**config.mk**
```make
export PLATFORM = ihp-sg13g2
export DESIGN_NAME = mul_seq_ctrl
export DESIGN_NICKNAME = d
export VERILOG_FILES = /design/src/rtl/mul_seq_ctrl.sv
export SDC_FILE = /design/constraint.sdc
export NUM_CORES = 1
export LEC_CHECK = 0
export CORE_AREA = 18 18 81 84
export DETAILED_ROUTE_END_ITERATION = 6
export DIE_AREA = 0 0 99 102
export DONT_BUFFER_PORTS = 1
export HOLD_SLACK_MARGIN = 0.05
export SLEW_MARGIN = 15
export SYNTH_ARGS = -nofsm -noshare
export SYNTH_HDL_FRONTEND = slang
export SYNTH_SLANG_ARGS = --single-unit
```
**constraint.sdc**
```tcl
create_clock -name clk -period 2 [get_ports clk]
set_input_delay 0.1 -clock clk [delete_from_list [all_inputs] [get_ports clk]]
set_output_delay 0.1 -clock clk [all_outputs]
set_load 0.01 [all_outputs]
```
**src/rtl/mul_seq_ctrl.sv**
```systemverilog
// Sequencer for a shift-add multiplier datapath: LOAD, then WIDTH CHECK/SHIFT
// iterations, then a one-cycle DONE. pd_write/alu_add are Mealy on mpr_lsb.
//
// state   | meaning
// --------+------------------------------------------------------------
// S_IDLE  | waiting for start; all strobes low
// S_LOAD  | load operands, clear product register
// S_CHECK | conditionally add multiplicand into product-high (mpr_lsb)
// S_SHIFT | shift product and multiplier right; advance or finish
// S_DONE  | one-cycle done pulse, product valid in datapath
module mul_seq_ctrl #(
  parameter int WIDTH = 8,
  parameter int CW    = $clog2(WIDTH)
) (
  input  logic          clk,
  input  logic          areset,
  input  logic          start,
  input  logic          abort,
  input  logic          mpr_lsb,
  output logic          ld,
  output logic          pd_write,
  output logic          pd_shift,
  output logic          mpr_shift,
  output logic          alu_add,
  output logic          busy,
  output logic          done,
  output logic [CW-1:0] cnt
);

  localparam logic [CW-1:0] LAST = CW'(WIDTH - 1);

  typedef enum logic [2:0] {
    S_IDLE  = 3'd0,
    S_LOAD  = 3'd1,
    S_CHECK = 3'd2,
    S_SHIFT = 3'd3,
    S_DONE  = 3'd4
  } state_t;

  state_t        state_q, state_d;
  logic [CW-1:0] cnt_q, cnt_d;
  logic          ld_q, shift_q, busy_q, done_q;

  // abort is only honoured in the working states; IDLE and DONE ignore it
  always_comb begin
    state_d = state_q;
    cnt_d   = cnt_q;
    case (state_q)
      S_IDLE: begin
        if (start) begin
          state_d = S_LOAD;
          cnt_d   = '0;
        end
      end
      S_LOAD: begin
        cnt_d   = '0;
        state_d = abort ? S_IDLE : S_CHECK;
      end
      S_CHECK: begin
        if (abort) begin
          state_d = S_IDLE;
          cnt_d   = '0;
        end else begin
          state_d = S_SHIFT;
        end
      end
      S_SHIFT: begin
        if (abort) begin
          state_d = S_IDLE;
          cnt_d   = '0;
        end else if (cnt_q == LAST) begin
          state_d = S_DONE;
        end else begin
          state_d = S_CHECK;
          cnt_d   = cnt_q + 1'b1;
        end
      end
      S_DONE: state_d = S_IDLE;
      default: begin
        state_d = S_IDLE;
        cnt_d   = '0;
      end
    endcase
  end

  // Moore strobes are registered from the next state so they align with state_q
  always_ff @(posedge clk or posedge areset) begin
    if (areset) begin
      state_q <= S_IDLE;
      cnt_q   <= '0;
      ld_q    <= 1'b0;
      shift_q <= 1'b0;
      busy_q  <= 1'b0;
      done_q  <= 1'b0;
    end else begin
      state_q <= state_d;
      cnt_q   <= cnt_d;
      ld_q    <= (state_d == S_LOAD);
      shift_q <= (state_d == S_SHIFT);
      busy_q  <= (state_d != S_IDLE);
      done_q  <= (state_d == S_DONE);
    end
  end

  assign ld        = ld_q;
  assign pd_shift  = shift_q;
  assign mpr_shift = shift_q;
  assign busy      = busy_q;
  assign done      = done_q;
  assign cnt       = cnt_q;
  assign pd_write  = (state_q == S_CHECK) & mpr_lsb;
  assign alu_add   = (state_q == S_CHECK) & mpr_lsb;

endmodule
```
### After elaboration in Yosys (flattened, before gate mapping)

Index checks and enable logic that the tools add are counted.

* flip-flop bits (word level): 10
* output and inout port bits: 10
* word-level logic and storage cells: 34

* $add $sub $neg: 1
* eq/ne operators: 11
* multiplexer cells: 11
* bitwise operators: 2
* reductions and logical operators: 3

Operator list (number)
* $pmux W3 S4: 2
* $mux W3: 7
* $eq A3 B2 Y1 const B: 3
* $eq A3 B3 Y1 const B: 3
* $eq A3 B1 Y1 const B: 2
* $mux W2: 2
* $ne A2 B2 Y1 const B: 2
* $reduce_and A4 Y1: 1
* $add A3 B1 Y3 const B: 1
* $logic_not A3 Y1: 1
* $ne A3 B3 Y1 const B: 1
* $reduce_bool A3 Y1: 1
* $and A1 B1 Y1: 1
* $not A1 Y1: 1

### Longest topological paths before layout

Gate-level depths: netlist of run 1.

* depth after elaboration: 5
* mapped depth: 4
* gate-level depth less buffers: 4

### Worst setup path after synthesis of run 1

Ideal clock, no wire load.

* path kind: register to register
* start: register state_q[0]
* end: register state_q[1]
* data arrival time: 0.581 ns
* required time: 1.872 ns
* path slack: 1.291 ns
* cell stages (with the launch flop): 4
* buffers on the path: 0
* cells stage by stage: dfrbpq_1 -> and2_2 -> and4_2 -> nor4_1

* word-level cells in the longest chain between the ends: 2

Ends and longest elaborated chain
* start, declared: RTL line 40 `state_t state_q, state_d;`
* start signal, assigned: RTL line 96 `state_q <= state_d;`
* $eq A3 B2 Y1, or another cell as far along: RTL line 48 `case (state_q)`
* $pmux W3 S4 *: RTL line 48
* via state_d[1]: RTL line 40

The timed path passes the listed nets; every way through them passes the cells marked *.
A chain may end at the register's enable or synchronous reset.

### Worst setup path in the final report of run 1

* start: register state_q[1]
* end: output port alu_add

* word-level cells in the longest chain between the ends: 2

Ends and longest elaborated chain
* $eq A3 B2 Y1: RTL line 112 `assign alu_add = (state_q == S_CHECK) & mpr_lsb;`
* $and A1 B1 Y1: RTL line 112
* end, declared: RTL line 24 `output logic alu_add,`

No other way between the ends.

==> results of run 1 <==
[cell usage in the layout (no fill, tap or decap)]
cell           n
dfrbpq_1       9
nand3_1        1
inv_1          4
nor2_2         3
nor2_1         2
and2_1         1
nor3_1         1
a221oi_1       1
buf_2          3
a21oi_2        1
or2_1          2
and2_2         1
nor4_1         2
and4_2         1
buf_1          1
o21ai_1        1
a21oi_1        5
nand2_1        4
dlygate4sd3_1  1
and4_1         1
[kinds of logic (layout without fill, tap and decap cells)]
logic type,after synthesis,in the layout,synth area share
DFF,9,9,0.596
and+or+nand+nor,19,19,0.250
buffers and inverters,5,9,0.0417
AOI/OAI and AO/OA,8,8,0.113
[area by class of cell]
cell class | count | area [µm²] | share of cell area
repair buffers | 2 | 23.6 | 0.0302
flip-flops and latches | 9 | 441 | 0.564
inverters | 3 | 16.3 | 0.0209
clock inverters | 1 | 5.44 | 0.00696
multi-input cells | 27 | 269 | 0.343
clock buffers | 3 | 27.2 | 0.0348
[worst max-delay path: cells and delay by family (launching register included)]
kind / cells / cell delay, ps
AND/OR/NAND/NOR: 2 / 340
flip-flops: 1 / 250
[Yosys cell counts]
cell type / instances / area (µm²)
a21oi_1: 5 / 45.4
a21oi_2: 1 / 14.5
a221oi_1: 1 / 14.5
and2_1: 1 / 9.07
and2_2: 1 / 10.9
and4_1: 1 / 14.5
and4_2: 1 / 16.3
buf_1: 2 / 14.5
dfrbpq_1: 9 / 441
inv_1: 3 / 16.3
nand2_1: 4 / 29.0
nand3_1: 1 / 9.07
nor2_1: 2 / 14.5
nor2_2: 3 / 32.7
nor3_1: 1 / 9.07
nor4_1: 2 / 21.8
o21ai_1: 1 / 9.07
or2_1: 2 / 18.1
[report_power, final]
group | switching [mW] | total [mW] | internal, mW
sequential | 0.0126 | 0.277 | 0.264
combinational | 0.0153 | 0.0248 | 0.00950
clock | 0.0370 | 0.0684 | 0.0312
[stage by stage]
| step | utilization | area (µm²) |
|---|---|---|
| floorplan | - | 740 |
| global placement | 0.183 | 733 |
| detailed placement | 0.183 | 733 |
| CTS | 0.195 | 782 |
| global route | 0.195 | 782 |
| finish | 0.195 | 782 |
[worst paths after layout]
kind | end | slack (ps)
min in group asynchronous | mpr_shift | 90
hold / removal | busy | 60
setup reg to reg | cnt[0] | 1200
hold reg to reg | mpr_shift | 350
setup / recovery | alu_add | 1150
max in group asynchronous | cnt[0] | 1640
[flip-flops by register name, summed over array words and instances, names as in the netlist]
| name | count |
|---|---|
| cnt | 3 |
| state_q | 2 |
| busy | 1 |
| done | 1 |
| ld | 1 |
| mpr_shift | 1 |
[layer usage]
metal / track usage / vias to the layer above
Metal1: - / 154
Metal2: 0.0489 / 140
Metal3: 0.0312 / 0
Metal4: 0 / 0
Metal5: 0 / -
==> reports/metrics.csv, run 1 <==
stage,metric,value,unit
routing,final_antenna_net_count,0,
floorplanning,die_x,99,µm
sta,setup_tns,0,ps
floorplanning,chipHeight,102,µm
finish,num_antenna_cells,0,
min_path,whs_path_depth,2,
clock_tree,cts_setup_buffers,0,
floorplanning,row_count,17,
worst_setup_path,slowest_delay,270,ps
sta,finalClockSkew,0.706,ps
worst_setup_path,slowest_stage,nor3_1,
run_status,status,completed,
clock_tree,cts.reportedPaths.clkPinSlew,50,ps
global_route,grt_max_degree,9,
clock_tree,clock-root-buffer,buf_2,
routing,drt_iter0_markers,19,
sta,hold_slack,61.5,ps
routing,wl_per_cell,28.3,µm
routing,vias,294,
synthesis,syn_nets,46,
synthesis,synthCells,41,
clock_tree,clock-sinks,9,
floorplanning,die_area,10100,µm²
clock_tree,hold_buffers,1,
sta,timing.final.ws_setup,1150,ps
floorplanning,tapCellCount,0,
worst_setup_path,path_cells,nand2_1 -> nor3_1,
routing,drc,0,
job,cap_violations,0,
worst_setup_path,end_kind,output port,
floorplanning,io_pins,15,
synthesis,ys_ff_latch,9,
worst_setup_path,crit_path_start,state_q[1],
global_route,grt_pass1_vias,308,
finish,fin_cells,45,
clock_tree,clk_latency,150,ps
global_route,antenna_found_initial,0,
clock_tree,clockBufferDepth,2,
clock_tree,postCtsResizedCells,0,
sta,fin_crit,846,ps
sta,final-setup-viol-count,0,
floorplanning,core,4010,µm²
synthesis,syn-cell-area,740,µm²
global_route,gr-usage-all-layers,0.0196,
synthesis,ys_seq_area_frac,0.596,
sta,post-route-period-util,0.423,
floorplanning,initial_core_util,0.185,
place,place_hpwl,988,µm
finish,fillers,296,
worst_setup_path,crit_fanout,6,
clock_tree,cts_buffers,3,
worst_setup_path,worstPathRequired,1900,ps
worst_setup_path,reg2reg_from,done,
sta,worstMarginPinSlew,323,ps
routing,viasPerCell,6.53,
place,dp_slack,1210,ps
min_path,hp-class,input port to flop,
min_path,hp-start,start,
sta,fmax,1180,MHz
worst_setup_path,cp.arrival,750,ps
routing,metal2_length,662,µm
place,place.gp.congestion,0.451,
routing,wl_metal4,0,µm
worst_setup_path,criticalPathCategory,flop to output port,
finish,area_delta_synth_final,5.64,%
synthesis,ys_warn_count,1,
routing,top_layer_used,Metal3,
place,portBuffers,0,
routing,wl_metal3,610,µm
power_and_ir_drop,max-vdd-ir-drop,0.825,mV
global_route,grt-ovfl-total,0,
synthesis,synth.avg_cell_area,18.1,µm²
sta,relSlewSlack,0.871,
sta,rsz0062_at_grt,no,
sta,hold_violations,0,
place,placed_cells,40,
sta,final_max_slew_viol_count,0,
routing,drt_pass1_iterations,3,
finish,final_layout_size_suffix_gt1_frac,0.200,
worst_setup_path,start_kind,flop,
worst_setup_path,rr_worst_depth,3,
power_and_ir_drop,p_leak,202,nW
clock_tree,h-tree-depth,1,
synthesis,synth_cell_types,18,
sta,drv_fanout,0,
finish,final_nets,51,
power_and_ir_drop,cellPowerDensity,473,nW/µm²
clock_tree,cts_tree,done,
routing,wirelength,1270,µm
power_and_ir_drop,power,0.370,mW
global_route,grt_pass1_wl,2040,µm
Power figures use the tool's default switching activity.
==> inputs of run 2 (changes only) <==
==> constraint.sdc (replaced) <==
create_clock -name clk -period 0.8 [get_ports clk]
set_input_delay 0.04 -clock clk [delete_from_list [all_inputs] [get_ports clk]]
set_output_delay 0.04 -clock clk [all_outputs]
set_load 0.01 [all_outputs]
==> run 2 against run 1 <==
Effect of this change:
- sequential share of layout area shrank 4.8 points
- sequential power increased to 2.5 times the previous value
- first-iteration DRC count is 110% higher
- critical path depth up 2
- design area is 11% higher
- combinational power rose to 3.1 times the previous value
- clock-buffer cell count did not move
- core utilization rose by 2.1 points
- hold slack lost 28 ps
- register-to-register slack lost 1100 ps
- via count increased by 10%
- critical endpoint is now cnt[2]
- largest cell class unchanged
- highest routed layer is now Metal4
==> reports/metrics.csv, run 2 (same netlist as run 1, synthesis figures left out) <==
stage,metric,value,unit
sta,finalClockSkew,0.389,ps
finish,layout_common_cells,"8 x buf_1, 6 x dfrbpq_1, 4 x inv_1, 4 x a21oi_1",
power_and_ir_drop,comb_power_share,0.083,
clock_tree,h-tree-depth,1,
clock_tree,clockBufferDepth,2,
routing,viasPerCell,6.11,
finish,final_common_cell,buf_1,
place,place_hpwl,1080,µm
finish,area_delta_synth_final,16.9,%
global_route,grt_pass1_wl,2230,µm
worst_setup_path,worstPathRequired,840,ps
power_and_ir_drop,clockPowerShare,0.176,
sta,setup_tns,0,ps
finish,num_antenna_cells,0,
clock_tree,cts_tree,done,
clock_tree,hold_buffers,2,
finish,final_layout_size_suffix_gt1_frac,0.283,
worst_setup_path,end_kind,flop,
floorplanning,chipHeight,102,µm
worst_setup_path,slowest_delay,230,ps
sta,drv_fanout,0,
global_route,antenna_found_initial,0,
floorplanning,core,4010,µm²
power_and_ir_drop,p_int,0.776,mW
worst_setup_path,crit_fanout,6,
clock_tree,clock-root-buffer,buf_2,
sta,final-setup-viol-count,0,
power_and_ir_drop,max-vdd-ir-drop,1.83,mV
routing,wl_per_cell,26.7,µm
job,cap_violations,0,
global_route,gr-usage-all-layers,0.0215,
clock_tree,clk_latency,150,ps
sta,fin_crit,746,ps
place,place.gp.congestion,0.471,
sta,relSlewSlack,0.931,
worst_setup_path,reg2reg_from,state_q[0],
min_path,hp-class,input port to flop,
sta,fmax,1340,MHz
routing,drt_pass1_iterations,4,
worst_setup_path,rr_worst_depth,4,
routing,drt_iter0_markers,39,
worst_setup_path,cp.arrival,780,ps
finish,final_nets,59,
worst_setup_path,criticalPathCategory,flop to flop,
routing,vias,324,
finish,fin_util,0.216,
floorplanning,die_area,10100,µm²
global_route,grt-ovfl-total,0,
power_and_ir_drop,cellPowerDensity,1090,nW/µm²
floorplanning,die_x,99,µm
floorplanning,tapCellCount,0,
clock_tree,cts.reportedPaths.clkPinSlew,50,ps
finish,fillers,295,
worst_setup_path,start_kind,flop,
worst_setup_path,critical_path.top_delay_family,simple AND/OR/NAND/NOR gates,
floorplanning,initial_core_util,0.185,
floorplanning,row_count,17,
global_route,grt_pass1_vias,322,
routing,final_antenna_net_count,0,
worst_setup_path,path_depth,4,
sta,post-route-period-util,0.933,
worst_setup_path,path_cells,nor2_2 -> o21ai_1 -> or2_1 -> a21oi_2,
worst_setup_path,crit_end,cnt[2],
sta,hold_violations,0,
routing,drc,0,
sta,final_max_slew_viol_count,0,
finish,largest_reg_flops,3,
run_status,status,completed,
power_and_ir_drop,pwr-share-seq,0.741,
place,portBuffers,0,
clock_tree,cts_buffers,3,
power_and_ir_drop,p_leak,197,nW
worst_setup_path,timing.rr.end,cnt[2],
sta,worstMarginPinSlew,174,ps
floorplanning,io_pins,15,
global_route,grt_max_degree,8,
routing,wirelength,1420,µm
worst_setup_path,crit_buf_inv,0,
clock_tree,clock-sinks,9,
worst_setup_path,crit_path_start,state_q[0],
worst_setup_path,slowest_stage,dfrbpq_2,
power_and_ir_drop,power,0.942,mW
power_and_ir_drop,p_sw_frac,0.176,
power_and_ir_drop,p_sw,0.166,mW
worst_setup_path,r2r_slack,50,ps
run 2: cell type report:
| type | count | area [µm²] | share of cell area |
|---|---|---|---|
| multi-input combinational | 27 | 279 | 0.323 |
| clock inverter | 1 | 5.44 | 0.00629 |
| timing repair buffer | 10 | 90.7 | 0.105 |
| inverter | 3 | 16.3 | 0.0189 |
| clock buffer | 3 | 27.2 | 0.0314 |
| sequential | 9 | 446 | 0.516 |
run 2: worst register-to-register path: cells and delay by family, from the launching register on:
| family | cells | stage delay [ps] |
|---|---|---|
| compound gates | 2 | 170 |
| simple gates | 2 | 240 |
| flops | 1 | 230 |
run 2: worst min-delay path by stage:
| stage | endpoint | depth (start not counted) | start |
|---|---|---|---|
| 2_1_floorplan | state_q[1] | 1 | abort |
| 3_3_place_gp | state_q[1] | 1 | abort |
| 3_5_place_dp | state_q[1] | 1 | abort |
| 4_1_cts | mpr_shift | 3 | abort |
| 5_1_grt | mpr_shift | 3 | abort |
| 6_report | mpr_shift | 3 | abort |
run 2: timing repair:
action                     CTS  global route
gates resized for setup      0             6
setup buffers                0             2
setup endpoints to repair    0             6
hold endpoints to repair     3             2
run 2: power by group through the flow:
| stage | Clock [mW] | Combinational, mW | Sequential [mW] |
|---|---|---|---|
| finish | 0.166 | 0.0779 | 0.698 |
| global route | 0.195 | 0.0866 | 0.701 |
| CTS | 0.174 | 0.0726 | 0.692 |
| detailed placement | 0 | 0.0649 | 0.701 |
| global placement | 0 | 0.0631 | 0.700 |
| floorplan | 0 | 0.0519 | 0.693 |
run 2: per-stage QoR:
step / worst slack (ps) / instance area [µm²] / hold slack (ps) / instances
2_1_floorplan: 91.0 / 740 / 101 / 41
6_report: 53.6 / 865 / 33.3 / 53
3_3_place_gp: 51.0 / 769 / 107 / 45
3_5_place_dp: 28.4 / 769 / 106 / 45
5_1_grt: -7.81 / 865 / 32.2 / 53
4_1_cts: 8.45 / 835 / 60.9 / 51
run 2: routing by layer:
| metal | wire length [µm] | global-route usage | share of wire | vias to the layer above |
|---|---|---|---|---|
| Metal1 | - | - | - | 171 |
| Metal2 | 784 | 0.0564 | 0.55 | 151 |
| Metal3 | 627 | 0.0320 | 0.44 | 2 |
| Metal4 | 5 | 0 | 0.0035 | 0 |
| Metal5 | 0 | 0 | 0 | - |
==> inputs of run 3 (changes only) <==
--- a/config.mk
+++ b/config.mk
@@ -10,6 +10,7 @@
 export DIE_AREA = 0 0 99 102
 export DONT_BUFFER_PORTS = 1
 export HOLD_SLACK_MARGIN = 0.05
+export MAX_ROUTING_LAYER = Metal4
 export SLEW_MARGIN = 15
 export SYNTH_ARGS = -nofsm -noshare
 export SYNTH_HDL_FRONTEND = slang
==> constraint.sdc (replaced) <==
create_clock -name clk -period 0.9 [get_ports clk]
set_input_delay 0.045 -clock clk [delete_from_list [all_inputs] [get_ports clk]]
set_output_delay 0.045 -clock clk [all_outputs]
set_load 0.01 [all_outputs]
==> run 3 against run 2 <==
Effect of this change:
- die area did not move
- core utilization fell by 1.5 points
- wire length fell by 7.1%
- maximum frequency fell by 4.9%
- sequential power fell by 12%
- clock power fell by 10%
- via count fell by 11%
- global-route usage rose by 0.67 points
- register-to-register slack improved by 60 ps
- final cell count fell by 11%
- hold slack improved by 39 ps
==> reports/metrics.csv, run 3 (same netlist as run 1, synthesis figures left out) <==
stage,metric,value,unit
sta,relSlewSlack,0.875,
sta,fmax,1270,MHz
finish,fin_util,0.201,
clock_tree,cts_setup_buffers,0,
routing,final_antenna_net_count,0,
power_and_ir_drop,cellPowerDensity,1020,nW/µm²
routing,vias,289,
power_and_ir_drop,p_int,0.680,mW
sta,finalClockSkew,3.76,ps
sta,final-setup-viol-count,0,
clock_tree,cts.reportedPaths.clkPinSlew,50,ps
worst_setup_path,crit_fanout,6,
floorplanning,die_area,10100,µm²
clock_tree,cts_tree,done,
floorplanning,chipHeight,102,µm
power_and_ir_drop,pwr-share-seq,0.747,
finish,final_nets,53,
floorplanning,row_count,17,
finish,fillers,293,
sta,fin_crit,785,ps
routing,viasPerCell,6.15,
worst_setup_path,start_kind,flop,
sta,worstMarginPinSlew,314,ps
clock_tree,clk_latency,150,ps
worst_setup_path,criticalPathCategory,flop to flop,
worst_setup_path,path_cells,nor2_2 -> o21ai_1 -> or2_1 -> a21oi_2,
routing,drt_pass1_iterations,4,
finish,fin_cells,47,
finish,final_common_cell,dfrbpq_1,
finish,layout_common_cells,"9 x dfrbpq_1, 5 x a21oi_1, 4 x nand2_1, 4 x inv_1",
place,portBuffers,0,
global_route,grt_max_degree,8,
finish,multi_input_area,269,µm²
job,cap_violations,0,
power_and_ir_drop,max-vdd-ir-drop,1.31,mV
place,place.gp.congestion,0.554,
routing,wirelength,1320,µm
clock_tree,cts_buffers,3,
power_and_ir_drop,power,0.824,mW
routing,wl_per_cell,28.0,µm
global_route,grt-ovfl-total,0,
worst_setup_path,worstPathRequired,930,ps
power_and_ir_drop,comb_power_share,0.072,
sta,hold_violations,0,
worst_setup_path,cp.arrival,820,ps
power_and_ir_drop,p_sw_frac,0.175,
sta,post-route-period-util,0.872,
clock_tree,clockBufferDepth,2,
sta,hold_slack,72.1,ps
floorplanning,core,4010,µm²
routing,drc,0,
power_and_ir_drop,clockPowerShare,0.181,
min_path,hp-class,input port to flop,
finish,final_layout_size_suffix_gt1_frac,0.191,
floorplanning,initial_core_util,0.185,
power_and_ir_drop,p_sw,0.144,mW
worst_setup_path,slowest_stage,dfrbpq_1,
routing,drt_iter0_markers,38,
place,place_area,740,µm²
worst_setup_path,end_kind,flop,
sta,setup_tns,0,ps
finish,num_antenna_cells,0,
place,placed_cells,41,
place,place_hpwl,1050,µm
global_route,grt_pass1_wl,2110,µm
finish,area_delta_synth_final,8.82,%
power_and_ir_drop,p_leak,201,nW
global_route,antenna_found_initial,0,
global_route,gr-usage-all-layers,0.0282,
sta,final_max_slew_viol_count,0,
worst_setup_path,slowest_delay,230,ps
run_status,status,completed,
finish,design_area,806,µm²
sta,rsz0062_at_grt,no,
clock_tree,clock-root-buffer,buf_2,
finish,seq_area,441,µm²
sta,timing.final.ws_setup,115,ps
global_route,grt_pass1_vias,316,
floorplanning,tapCellCount,0,
floorplanning,die_x,99,µm
clock_tree,clock-sinks,9,
clock_tree,h-tree-depth,1,
worst_setup_path,r2r_slack,120,ps
finish,largest_reg_flops,3,
place,dp_slack,124,ps
sta,drv_fanout,0,
floorplanning,io_pins,15,
[run 3: cell count changes in the layout (fill, tap and decap cells not counted), sizes merged]
cell and delta:
buf -6
[run 3: final timing paths]
kind | depth (start not counted) | to | from
max | 4 | cnt[2] | state_q[1]
min | 3 | mpr_shift | abort
max reg2reg | 4 | cnt[2] | state_q[1]
min reg2reg | 1 | mpr_shift | state_q[0]
max in group asynchronous | 2 | state_q[0] | areset
min in group asynchronous | 1 | mpr_shift | areset
[run 3: worst max-delay path, delay by kind of cell, from the launching register on]
kind,cells,cell delay (ps)
AOI/OAI and AO/OA,2,180
DFF,1,230
and+or+nand+nor,2,250
[run 3: cell type report]
cell class,count,area share
clock buffers,3,0.0338
clock inverters,1,0.00676
inverters,3,0.0203
multi-input cells,27,0.333
flip-flops and latches,9,0.547
repair buffers,4,0.0586
[run 3: routing by layer]
layer	up-vias	wire, µm	GRT usage
Metal4	0	3	0
Metal5	-	0	-
Metal2	127	687	0.0465
Metal1	160	-	-
Metal3	2	626	0.0360
[run 3: power by group through the flow]
| stage | Clock [mW] | Sequential [mW] | Combinational [mW] |
|---|---|---|---|
| 2_1_floorplan | 0 | 0.616 | 0.0461 |
| 3_3_place_gp | 0 | 0.624 | 0.0511 |
| 3_5_place_dp | 0 | 0.625 | 0.0538 |
| 4_1_cts | 0.158 | 0.616 | 0.0604 |
| 5_1_grt | 0.178 | 0.618 | 0.0686 |
| 6_report | 0.149 | 0.615 | 0.0594 |
[run 3: timing repair]
action,CTS,global route
hold buffers,2,0
endpoints found under the hold margin,3,0
resized for setup,0,0
